===== src/rtl/xem6010_template_project_core_pkg.sv =====
// Shared constants and helpers for the XEM6010 host-loopback template core.
package xem6010_template_project_core_pkg;

    localparam int MEM_DATA_WIDTH  = 16;
    localparam int HOST_WORD_WIDTH = 16;
    localparam int LED_WIDTH       = 8;

    // Board LEDs are active-low, so a lit LED marks a set bit of the word count.
    function automatic logic [LED_WIDTH-1:0] led_pattern(input logic [HOST_WORD_WIDTH-1:0] count);
        return ~count[LED_WIDTH-1:0];
    endfunction

endpackage


===== src/rtl/xem6010_template_project_core_fifo_sync.sv =====
// Single-clock first-word-fall-through FIFO with an explicit occupancy counter.
module fifo_sync
    import xem6010_template_project_core_pkg::*;
#(
    parameter int ADDR_WIDTH = 4,
    parameter int DATA_WIDTH = MEM_DATA_WIDTH
) (
    input  logic                  clk,
    input  logic                  rst,
    input  logic                  wr_en,
    input  logic [DATA_WIDTH-1:0] wr_data,
    input  logic                  rd_en,
    output logic [DATA_WIDTH-1:0] rd_data,
    output logic [ADDR_WIDTH:0]   count,
    output logic                  full,
    output logic                  empty
);

    localparam int DEPTH = 1 << ADDR_WIDTH;
    localparam logic [ADDR_WIDTH-1:0] PTR_ONE   = 1;
    localparam logic [ADDR_WIDTH:0]   CNT_ONE   = 1;
    localparam logic [ADDR_WIDTH:0]   CNT_DEPTH = DEPTH[ADDR_WIDTH:0];

    logic [DATA_WIDTH-1:0] mem_q [DEPTH];
    logic [ADDR_WIDTH-1:0] wr_ptr_q, wr_ptr_d;
    logic [ADDR_WIDTH-1:0] rd_ptr_q, rd_ptr_d;
    logic [ADDR_WIDTH:0]   count_q, count_d;
    logic                  wr_fire;
    logic                  rd_fire;

    // A read against an empty FIFO is dropped even if a write lands the same cycle.
    always_comb begin
        full     = (count_q == CNT_DEPTH);
        empty    = (count_q == '0);
        wr_fire  = wr_en && !full;
        rd_fire  = rd_en && !empty;
        wr_ptr_d = wr_fire ? wr_ptr_q + PTR_ONE : wr_ptr_q;
        rd_ptr_d = rd_fire ? rd_ptr_q + PTR_ONE : rd_ptr_q;
        count_d  = count_q;
        case ({wr_fire, rd_fire})
            2'b10:   count_d = count_q + CNT_ONE;
            2'b01:   count_d = count_q - CNT_ONE;
            default: count_d = count_q;
        endcase
        rd_data  = empty ? '0 : mem_q[rd_ptr_q];
        count    = count_q;
    end

    always_ff @(posedge clk) begin
        if (rst) begin
            wr_ptr_q <= '0;
            rd_ptr_q <= '0;
            count_q  <= '0;
        end else begin
            wr_ptr_q <= wr_ptr_d;
            rd_ptr_q <= rd_ptr_d;
            count_q  <= count_d;
        end
    end

    // Storage is deliberately left uncleared by reset.
    always_ff @(posedge clk) begin
        if (wr_fire && !rst) begin
            mem_q[wr_ptr_q] <= wr_data;
        end
    end

endmodule


===== src/rtl/xem6010_template_project_core.sv =====
// Host-loopback core: pipe-in words go through a FIFO back to pipe-out, with fill levels,
// an LED word count and a single host-visible test register.
module xem6010_template_project_core
    import xem6010_template_project_core_pkg::*;
#(
    parameter int MEM_ADDR_WIDTH = 4
) (
    input  logic                       ti_clk,
    input  logic                       ti_rst_soft,
    input  logic                       a_rst_hard,
    input  logic                       s_clk,
    output logic [LED_WIDTH-1:0]       a_led,
    output logic [HOST_WORD_WIDTH-1:0] ti_in_available,
    input  logic                       ti_in_data_en,
    input  logic [HOST_WORD_WIDTH-1:0] ti_in_data,
    output logic [HOST_WORD_WIDTH-1:0] ti_out_available,
    input  logic                       ti_out_data_en,
    output logic [HOST_WORD_WIDTH-1:0] ti_out_data,
    input  logic                       ti_in_test_en,
    input  logic [HOST_WORD_WIDTH-1:0] ti_in_test,
    input  logic                       ti_out_test_en,
    output logic [HOST_WORD_WIDTH-1:0] ti_out_test
);

    localparam int DEPTH = 1 << MEM_ADDR_WIDTH;
    localparam logic [HOST_WORD_WIDTH-1:0] DEPTH_WORD = DEPTH[HOST_WORD_WIDTH-1:0];

    logic                       rst_meta_q, rst_meta_d;
    logic                       rst_sync_q, rst_sync_d;
    logic                       rst;
    logic [HOST_WORD_WIDTH-1:0] in_avail_q, in_avail_d;
    logic [HOST_WORD_WIDTH-1:0] out_avail_q, out_avail_d;
    logic [LED_WIDTH-1:0]       led_q, led_d;
    logic [HOST_WORD_WIDTH-1:0] test_q, test_d;
    logic [MEM_ADDR_WIDTH:0]    fifo_count;
    logic [HOST_WORD_WIDTH-1:0] count_word;
    logic [MEM_DATA_WIDTH-1:0]  fifo_rd_data;
    logic                       fifo_full;
    logic                       fifo_empty;
    logic                       unused_inputs;

    // s_clk is a board pin kept only so the port list matches the board top; the test
    // read strobe has no side effect on the register.
    assign unused_inputs = &{1'b0, s_clk, ti_out_test_en, fifo_full, fifo_empty};

    fifo_sync #(
        .ADDR_WIDTH (MEM_ADDR_WIDTH),
        .DATA_WIDTH (MEM_DATA_WIDTH)
    ) u_fifo (
        .clk     (ti_clk),
        .rst     (rst),
        .wr_en   (ti_in_data_en),
        .wr_data (ti_in_data),
        .rd_en   (ti_out_data_en),
        .rd_data (fifo_rd_data),
        .count   (fifo_count),
        .full    (fifo_full),
        .empty   (fifo_empty)
    );

    always_comb begin
        rst_meta_d  = a_rst_hard;
        rst_sync_d  = rst_meta_q;
        rst         = ti_rst_soft | rst_sync_q;
        count_word  = HOST_WORD_WIDTH'(fifo_count);
        in_avail_d  = DEPTH_WORD - count_word;
        out_avail_d = count_word;
        led_d       = led_pattern(count_word);
        test_d      = ti_in_test_en ? ti_in_test : test_q;
    end

    // The button synchroniser itself is never reset; it only carries the asynchronous request.
    always_ff @(posedge ti_clk) begin
        rst_meta_q <= rst_meta_d;
        rst_sync_q <= rst_sync_d;
    end

    always_ff @(posedge ti_clk) begin
        if (rst) begin
            in_avail_q  <= DEPTH_WORD;
            out_avail_q <= '0;
            led_q       <= '1;
            test_q      <= '0;
        end else begin
            in_avail_q  <= in_avail_d;
            out_avail_q <= out_avail_d;
            led_q       <= led_d;
            test_q      <= test_d;
        end
    end

    assign ti_in_available  = in_avail_q;
    assign ti_out_available = out_avail_q;
    assign a_led            = led_q;
    assign ti_out_data      = fifo_rd_data;
    assign ti_out_test      = test_q;

endmodule


===== config.mk =====
export PLATFORM = asap7
export DESIGN_NAME = xem6010_template_project_core
export DESIGN_NICKNAME = d
export VERILOG_FILES = /design/src/rtl/xem6010_template_project_core_pkg.sv /design/src/rtl/xem6010_template_project_core_fifo_sync.sv /design/src/rtl/xem6010_template_project_core.sv
export SDC_FILE = /design/constraint.sdc
export NUM_CORES = 1
export LEC_CHECK = 0
export BUFFER_PORTS_ARGS = -buffer_cell BUFx2_ASAP7_75t_R
export CAP_MARGIN = 30
export CORE_ASPECT_RATIO = 1.4
export CORE_MARGIN = 2
export CORE_UTILIZATION = 55
export CORNER = TC
export CTS_BUF_LIST = BUFx2_ASAP7_75t_R
export CTS_CLUSTER_SIZE = 14
export DETAILED_ROUTE_END_ITERATION = 10
export GPL_TIMING_DRIVEN = 0
export PLACE_DENSITY = 0.76
export SYNTH_ARGS = -nofsm -noshare
export SYNTH_HDL_FRONTEND = slang
export SYNTH_SLANG_ARGS = --single-unit

===== constraint.sdc =====
# times in ps, capacitances in fF
create_clock -name ti_clk -period 830 [get_ports ti_clk]
set_input_delay 166 -clock ti_clk [delete_from_list [all_inputs] [get_ports ti_clk]]
set_output_delay 166 -clock ti_clk [all_outputs]
set_load 10 [all_outputs]

==> results_dict.tcl, run 1 <==
set metrics [dict create \
    synthCells 1639 \
    tightest_slew_ps 88.78 \
    endpoint_kind "output port" \
    netlist_area_um2 203.8 \
    maxCapViolCount 0 \
    slew_viol_final 0 \
    area_delta_synth_final_pct 9.093 \
    cts_setup_buffers 0 \
    outcome "finished clean" \
    nets 1841 \
    crit_fanout 10 \
    syn_avg_cell_area_um2 0.1243 \
    critPathMostFrequentCell "BUFx2" \
    cts_tree "done" \
    reg2regPathDepth 12 \
    gr-total-overflow 0 \
    yosysSeqAreaShare_pct 43.78 \
    yosys-top-cells-area "DFFHQNx1 (44%), AO21x1 (9.7%), NOR2x1 (9.7%), OA211x2 (8.3%), NAND2x1 (8.2%)" \
    io_pins 112 \
    grt_busiest_layer "M3" \
    arrival_ps 451 \
    die_x_um 20.27 \
    routed_via_density 7.546 \
    rsz0062_at_grt "false" \
    reg2reg_to "u_fifo.count[3]" \
    htree_levels 2 \
    rows 83 \
    die_h_um 26.78 \
    min_path_type "reg -> reg" \
    design_power_total_uw 900.2 \
    cts_made_buffers 51 \
    worstPathRequired_ps 664 \
    layout-drive-gt1-share_pct 30.86 \
    num-fill-cells 2028 \
    timing.setup.tns_ps 0 \
    grt_use_m2_pct 23.76 \
    first_iter_violations 301 \
    synth_top_flop_cell "DFFHQNx1" \
    die_area_um2 542.7 \
    wirelength_um 5387 \
    wire_per_inst_um 2.694 \
    cp_slowest_cell "BUFx2" \
    hold_viol_final 0 \
    timing.rr.start "u_fifo.count[0]" \
    dp_hpwl_um 3942 \
    portBuffers 95 \
    ant_nets 0 \
    grt_use_total_pct 11.65 \
    ir_worst_vdd_mv 1.996 \
    clockRootBuffer "BUFx2" \
    drc_errors 0 \
    dr.pass1.iters 5 \
    clock.fmax_mhz 1621 \
    grtUsagem3_pct 25.11 \
    grt_start_max_net_pins 15 \
    p_leak_nw 215.3 \
    fin_skew_ps 10.33 \
    powerDensity_nw_per_um2 4049 \
    path_clk_slew_ps 27 \
    finalWeightedCongestion 0.6553 \
    grt_util_m4_pct 4.364 \
    numClockSinks 306 \
    core_um2 363.0 \
    crit_chain "BUFx2, BUFx2, BUFx2, NAND2x1, OA211x2, OR3x1, AO33x2, BUFx2" \
    period_needed_ps 617.1 \
    ys_ff_latch 306 \
    cts.path.max_buffers 3 \
    clk_latency_ps 107 \
    holdBufCountCts 0 \
    grt_pass1_vias 13620 \
    regToRegSetupSlack_ps 378 \
    cp-endpoint "ti_out_data[14]" \
    async_flop_share_pct 0 \
    initial_utilization_pct 56.14 \
    finalSetupViolCount 0 \
    synth_top_cell_by_area "DFFHQNx1" \
    cpPeakStageDelay_ps 54 \
    synth_top_area_share_pct 43.78 \
    n_antenna_cell 0 \
    grt_pass1_wl_um 7810 \
    vias 15090 \
    worstSetupPathType "reg -> out" \
    yosys_warnings 1 \
    cts_resized 0 \
    max-slew-margin-rel_pct 72.26 \
    fin_crit_sh_pct 74.35 \
    startpoint_type "flop" \
    ys_types 31 \
]
-- synth_stat cells, drive strengths merged, types with 3 or more instances --
cell type	instances
DFFHQN	306
BUF	153
OR5	3
AND4	13
OA21	35
OA211	145
INV	200
AND2	14
XNOR2	6
OR3	71
OAI21	4
AO33	16
XOR2	3
AO21	227
NAND2	192
AND3	10
NOR2	227
-- flip-flops by register name (all words and copies together), names as in the netlist, named ones only --
name / cells
u_fifo.mem_q: 256
u_fifo.count: 5
ti_out_available: 4
u_fifo.wr_ptr_q: 4
a_led: 5
rst_sync_q: 1
ti_out_test: 16
rst_meta_q: 1
ti_in_available: 6
u_fifo.rd_ptr_q: 4
-- kinds of logic after synthesis --
family	Yosys count	synth area share, %
flip-flops	306	43.78
AND/OR/NAND/NOR	535	23.21
AO/OA/AOI/OAI	432	21.58
XOR/XNOR	9	0.7083
other	2	0.04292
adder cells (fa/ha/maj)	2	0.2003
buffers and inverters	353	10.47
-- power breakdown --
part / switching, mW / internal, mW
Combinational: 0.0936 / 0.0762
Clock: 0.162 / 0.0899
Sequential: 0.0148 / 0.463
Total: 0.271 / 0.629
-- worst min path at each step --
| stage | start | end | slack (ps) | cells after the start |
|---|---|---|---|---|
| after detailed placement | rst_meta_q | rst_sync_q | 43 | 1 |
| after global routing | rst_meta_q | rst_sync_q | 44 | 1 |
| after global placement | rst_meta_q | rst_sync_q | 43 | 1 |
| after CTS | rst_meta_q | rst_sync_q | 43 | 1 |
| after floorplan | rst_meta_q | rst_sync_q | 42 | 1 |
| final | rst_meta_q | rst_sync_q | 43 | 1 |
-- routing by layer --
metal	share of wire (%)	wire length (um)	up-vias
M3	50	2692	1176
M7	0.15	8	-
M2	32	1712	8097
M6	0.15	8	2
M5	3.8	204	8
M4	14	761	159
M1	-	-	5649
-- final cells by class --
type | instances | area, um^2 | share of cell area, %
plain buffers | 153 | 12.60 | 5.666
repair buffers | 95 | 6.926 | 3.115
flip-flops and latches | 306 | 89.23 | 40.13
clock buffers | 71 | 5.176 | 2.328
tie cells | 14 | 0.6124 | 0.2754
multi-input cells | 978 | 93.14 | 41.89
well taps | 166 | 4.841 | 2.177
inverters | 200 | 8.748 | 3.935
clock inverters | 17 | 1.064 | 0.4787
-- layout by cell type, fill, tap and decap left out, types with 3 or more instances in the layout --
cell type / netlist / routed
BUFx2: 118 / 284
INVx2: 0 / 14
XOR2x2: 3 / 3
OR3x1: 71 / 71
OAI21x1: 4 / 4
AND3x1: 10 / 10
OR5x1: 3 / 3
AND4x1: 6 / 6
AND4x2: 7 / 7
BUFx6f: 16 / 16
TIELOx1: 1 / 11
AO21x1: 227 / 227
NOR2x1: 227 / 227
OA211x2: 145 / 145
NAND2x1: 192 / 192
OA21x2: 35 / 35
AND2x2: 14 / 14
DFFHQNx1: 306 / 306
BUFx3: 19 / 19
XNOR2x2: 6 / 6
INVx1: 200 / 200
TIEHIx1: 1 / 3
AO33x2: 16 / 16
-- worst max-delay path, delay by kind of cell, from the launching register on --
family | cells | cell delay, ps
buffers and inverters | 4 | 149
AOI/OAI and AO/OA | 2 | 86
DFF | 1 | 54
and+or+nand+nor | 2 | 48
-- per-stage QoR --
step                cell area [um^2]  instances  hold slack (ps)  setup slack [ps]  util (%)
floorplan                      204.3       1651            42.40             343.3         -
detailed placement             216.1       1912            43.22             294.2     59.52
global route                   222.3       2000            43.83             191.4     61.24
CTS                            222.3       2000            42.90             209.4     61.24
finish                         222.3       2000            42.63             212.9     61.24
global placement               216.1       1912            42.63             299.9     59.52
Power figures use the tool's default switching activity.
==> run 2: changes to the inputs <==
==> constraint.sdc (replaced) <==
# times in ps, capacitances in fF
create_clock -name ti_clk -period 570 [get_ports ti_clk]
set_input_delay 114 -clock ti_clk [delete_from_list [all_inputs] [get_ports ti_clk]]
set_output_delay 114 -clock ti_clk [all_outputs]
set_load 10 [all_outputs]
==> run 2 against run 1 <==
- clock power increased by 46%
- non-clock buffer count up 1
- clock skew is 1.1 ps lower
- sequential power is 46% higher
- die area did not move
- hold slack got worse by 18 ps
- sequential share of layout area fell by 0.089 points
- setup slack worse by 200 ps
- critical path depth stayed put
- cell count is essentially flat
- register-to-register slack lost 260 ps
- global-route usage unchanged
- largest cell class unchanged
- largest power group unchanged
- highest routed layer unchanged
==> results_dict.tcl, run 2 (synthesis gave the netlist of run 1 again) <==
set metrics [dict create \
    io_pins 112 \
    cts.path.max_buffers 3 \
    drt-m2-wl_um 1712 \
    drc_errors 0 \
    endpoint_kind "output port" \
    finalWeightedCongestion 0.6553 \
    die_area_um2 542.7 \
    core_um2 363.0 \
    layout_setup_ws_ps 16.18 \
    worstSetupPathType "reg -> out" \
    fin_crit_sh_pct 97.16 \
    wl_m4_um 762 \
    slew_viol_final 0 \
    dp_hpwl_um 3942 \
    fin_skew_ps 9.257 \
    cp_slowest_cell "DFFHQNx1" \
    layout-drive-gt1-share_pct 30.90 \
    startpoint_type "flop" \
    vias 15060 \
    worstPathRequired_ps 456 \
    portBuffers 95 \
    crit_family "buffers and inverters" \
    ir_worst_vdd_mv 2.893 \
    path_clk_slew_ps 27 \
    grt_pass1_wl_um 7810 \
    powerDensity_nw_per_um2 5881 \
    design_power_total_mw 1.310 \
    cts_tree "done" \
    rows 83 \
    final_common_cell "DFFHQNx1" \
    crit_chain "BUFx2, BUFx2, BUFx3, NAND2x1, OA211x2, OR3x1, AO33x2, BUFx2" \
    regMostFlops "u_fifo.mem_q" \
    dr_wl_m3_um 2667 \
    critPathMostFrequentCell "BUFx2" \
    area_delta_synth_final_pct 9.336 \
    grt_pass1_vias 13620 \
    rsz0062_at_grt "false" \
    grt_use_total_pct 11.65 \
    ant_nets 0 \
    arrival_ps 440 \
    die_x_um 20.27 \
    tightest_slew_ps 89.81 \
    cts_made_buffers 51 \
    numClockSinks 306 \
    htree_levels 2 \
    place_ws_ps 86.20 \
    period_needed_ps 553.8 \
    crit_fanout 10 \
    grt_start_max_net_pins 15 \
    clk_latency_ps 107 \
    largest_register_ffs 256 \
    min_path_type "in -> reg" \
    maxCapViolCount 0 \
    gr-total-overflow 0 \
    die_h_um 26.78 \
    wire_per_inst_um 2.687 \
    outcome "finished clean" \
    first_iter_violations 313 \
    n_antenna_cell 0 \
    mostFrequentLayoutCells "DFFHQNx1 (306), BUFx2 (272), NOR2x1 (227), AO21x1 (227), INVx1 (200)" \
    max-slew-margin-rel_pct 71.93 \
    clock.fmax_mhz 1806 \
    p_leak_nw 216.9 \
    dr.pass1.iters 4 \
    finalSetupViolCount 0 \
    timing.setup.tns_ps 0 \
    cpPeakStageDelay_ps 54 \
    wirelength_um 5377 \
    clockRootBuffer "BUFx2" \
    nets 1842 \
    cts_setup_buffers 0 \
    path_buf_inv 4 \
    hold_viol_final 0 \
    routed_via_density 7.527 \
    initial_utilization_pct 56.14 \
]
-- run 2: cell type report --
class | count | area [um^2]
Tap cell | 166 | 4.841
Buffer | 153 | 13.02
Fill cell | 2026 | 140.2
Timing Repair Buffer | 96 | 6.998
Clock buffer | 71 | 5.176
Sequential cell | 306 | 89.23
Clock inverter | 17 | 1.064
Inverter | 200 | 8.748
Tie cell | 14 | 0.6124
Multi-Input combinational cell | 978 | 93.14
-- run 2: per-layer routing --
metal  global-route usage (%)  part of all wire [%]  vias to the layer above
M1                          -                     -                     5651
M2                      23.76                    32                     8045
M3                      25.11                    50                     1200
M4                      4.364                    14                      158
M5                      3.108                   4.2                        6
M6                          0                 0.037                        2
M7                     0.1558                  0.15                        -
-- run 2: power by group --
group	switching [mW]	total, mW	internal [mW]
clock network	0.236	0.367	0.131
logic	0.136	0.248	0.111
registers	0.0215	0.696	0.674
-- run 2: metrics by stage --
step           util, %  instance area [um^2]  hold WS, ps  cells
4_1_cts          61.24                 222.3        2.952   2000
3_3_place_gp     59.52                 216.1        42.63   1912
5_1_grt          61.38                 222.8        12.91   2001
2_1_floorplan        -                 204.3        42.40   1651
3_5_place_dp     59.52                 216.1        43.22   1912
6_report         61.38                 222.8        24.28   2001
-- run 2: timing repair --
action / in CTS / in global routing
hold endpoints to repair: 0 / 1
endpoints found under the setup margin: 0 / 16
hold buffers: 0 / 1
gates resized for setup: 0 / 21
-- run 2: worst reg2reg max path, delay by kind of cell (launching register included) --
kind                     cells  stage delay (ps)
AND/OR/NAND/NOR              5              150
adder cells (fa/ha/maj)      2               78
flip-flops                   1               74
AO/OA/AOI/OAI                2               57
buffers and inverters        2               56
XOR/XNOR                     1               28
-- run 2: path summary, 6_finish.rpt --
path              startpoint         endpoint  slack, ps  depth (start not counted)
min reg2reg       rst_meta_q       rst_sync_q         43                          1
max reg2reg  u_fifo.count[0]  u_fifo.count[3]        117                         12
max                     flop  ti_out_data[14]         16                          8
min               a_rst_hard       rst_meta_q         24                          2
==> run 3: changes to the inputs <==
--- a/config.mk
+++ b/config.mk
@@ -6,7 +6,7 @@
 export NUM_CORES = 1
 export LEC_CHECK = 0
 export BUFFER_PORTS_ARGS = -buffer_cell BUFx2_ASAP7_75t_R
-export CAP_MARGIN = 30
+export CAP_MARGIN = 40
 export CORE_ASPECT_RATIO = 1.4
 export CORE_MARGIN = 2
 export CORE_UTILIZATION = 55
@@ -15,7 +15,9 @@
 export CTS_CLUSTER_SIZE = 14
 export DETAILED_ROUTE_END_ITERATION = 10
 export GPL_TIMING_DRIVEN = 0
+export MAX_ROUTING_LAYER = M5
 export PLACE_DENSITY = 0.76
+export SLEW_MARGIN = 20
 export SYNTH_ARGS = -nofsm -noshare
 export SYNTH_HDL_FRONTEND = slang
 export SYNTH_SLANG_ARGS = --single-unit
==> run 3 against run 2 <==
- total power barely moved
- routed wire length rose by 0.15%
- core utilization barely moved
- cell count did not move
- largest cell class unchanged
- cell area barely moved
- critical path depth did not move
- critical path type unchanged
- die area did not move
- register-to-register slack barely moved
- via count fell by 0.64%
==> results_dict.tcl, run 3 (synthesis gave the netlist of run 1 again) <==
set metrics [dict create \
    outcome "finished clean" \
    period_needed_ps 552.5 \
    die_x_um 20.27 \
    slew_viol_final 0 \
    ant_nets 0 \
    worstSetupPathType "reg -> out" \
    powerDensity_nw_per_um2 5885 \
    path_clk_slew_ps 26 \
    maxCapViolCount 0 \
    initial_utilization_pct 56.14 \
    grt_use_total_pct 15.17 \
    endpoint_kind "output port" \
    wire_per_inst_um 2.691 \
    design_power_total_mw 1.311 \
    p_leak_nw 216.7 \
    drc_errors 0 \
    num-fill-cells 2028 \
    fin_skew_ps 11.33 \
    gr-total-overflow 0 \
    core_um2 363.0 \
    die_area_um2 542.7 \
    hold_viol_final 0 \
    ir_worst_vdd_mv 2.903 \
    clk_latency_ps 108 \
    finalSetupViolCount 0 \
    crit_fanout 10 \
    finalWeightedCongestion 0.7378 \
    worstPathRequired_ps 456 \
    n_antenna_cell 0 \
    rsz0062_at_grt "false" \
    largest_register_ffs 256 \
    cp_slowest_cell "DFFHQNx1" \
    vias 14970 \
    first_iter_violations 346 \
    clockRootBuffer "BUFx2" \
    nets 1842 \
    routed_via_density 7.479 \
    tightest_slew_ps 90.22 \
    cts_made_buffers 51 \
    numClockSinks 306 \
    layout-drive-gt1-share_pct 30.90 \
    min_path_type "in -> reg" \
    dp_hpwl_um 3942 \
    htree_levels 2 \
    dr.pass1.iters 7 \
    crit_chain "BUFx2, BUFx3, BUFx3, NAND2x1, OA211x2, OR3x1, AO33x2, BUFx2" \
    fin_crit_sh_pct 96.92 \
    cpPeakStageDelay_ps 54 \
    portBuffers 95 \
    clock.fmax_mhz 1810 \
    final_common_cell "DFFHQNx1" \
    rows 83 \
    cts_tree "done" \
    grt_start_max_net_pins 15 \
    timing.setup.tns_ps 0 \
    area_delta_synth_final_pct 9.308 \
    cts_setup_buffers 0 \
    arrival_ps 438 \
    grt_pass1_vias 13620 \
    mostFrequentLayoutCells "DFFHQNx1 (306), BUFx2 (272), NOR2x1 (227), AO21x1 (227), INVx1 (200)" \
    regMostFlops "u_fifo.mem_q" \
    wirelength_um 5385 \
    io_pins 112 \
    cts.path.max_buffers 3 \
    grt_pass1_wl_um 7797 \
    max-slew-margin-rel_pct 71.81 \
    startpoint_type "flop" \
    die_h_um 26.78 \
]
-- run 3: changes by cell type in the layout (fill, tap and decap cells not counted) --
cell | before | now
BUFx3 | 25 | 26
BUFx6f | 17 | 16
-- run 3: per-stage QoR --
stage                     std cells  hold WS, ps  util [%]  setup slack (ps)  area [um^2]
after floorplan                1651        42.40         -             135.3        204.3
after global placement         1912        42.63     59.52             91.87        216.1
after detailed placement       1912        43.22     59.52             86.13        216.1
after CTS                      2000        2.875     61.24             1.281        222.3
after global routing           2001        12.86     61.36             1.981        222.8
final                          2001        23.72     61.36             17.54        222.8
-- run 3: area by class of cell --
class / instances / area, um^2 / share of cell area (%)
clock inverters: 17 / 1.064 / 0.4778
plain buffers: 153 / 12.96 / 5.818
flip-flops and latches: 306 / 89.23 / 40.05
tie cells: 14 / 0.6124 / 0.2749
well taps: 166 / 4.841 / 2.173
clock buffers: 71 / 5.176 / 2.323
inverters: 200 / 8.748 / 3.927
repair buffers: 96 / 6.998 / 3.142
multi-input cells: 978 / 93.14 / 41.81
-- run 3: final timing paths --
| kind | start | slack, ps | end | cells after the start |
|---|---|---|---|---|
| worst min register to register | rst_meta_q | 43 | rst_sync_q | 1 |
| worst min-delay path | a_rst_hard | 24 | rst_meta_q | 2 |
| worst max register to register | u_fifo.count[0] | 118 | u_fifo.count[3] | 12 |
| worst max-delay path | flop | 18 | ti_out_data[12] | 8 |
-- run 3: metal layers --
metal | up-vias | routed length, um | global-route usage, % | part of all wire [%]
M7 | - | 0 | - | 0
M6 | 0 | 0 | - | 0
M5 | 0 | 210 | 3.064 | 3.9
M4 | 147 | 755 | 4.486 | 14
M3 | 1148 | 2696 | 25.23 | 50
M2 | 8020 | 1722 | 23.66 | 32
M1 | 5651 | - | - | -
-- run 3: where the power goes --
group | internal [mW] | leakage [nW] | switching, mW | total [mW]
Clock | 0.131 | 5.84 | 0.236 | 0.367
Combinational | 0.111 | 145 | 0.137 | 0.248
Sequential | 0.674 | 65.8 | 0.0215 | 0.696
Total | 0.916 | 217 | 0.395 | 1.31
-- run 3: what timing repair did --
item / CTS / global route
endpoints found under the setup margin: 0 / 16
hold endpoints to repair: 0 / 1
hold buffers: 0 / 1
resized for setup: 0 / 19
-- run 3: critical path: cells and delay by family, from the launching register on --
kind | cells | cell delay [ps]
compound gates | 2 | 83
simple gates | 2 | 51
flops | 1 | 54
buf+inv | 4 | 134
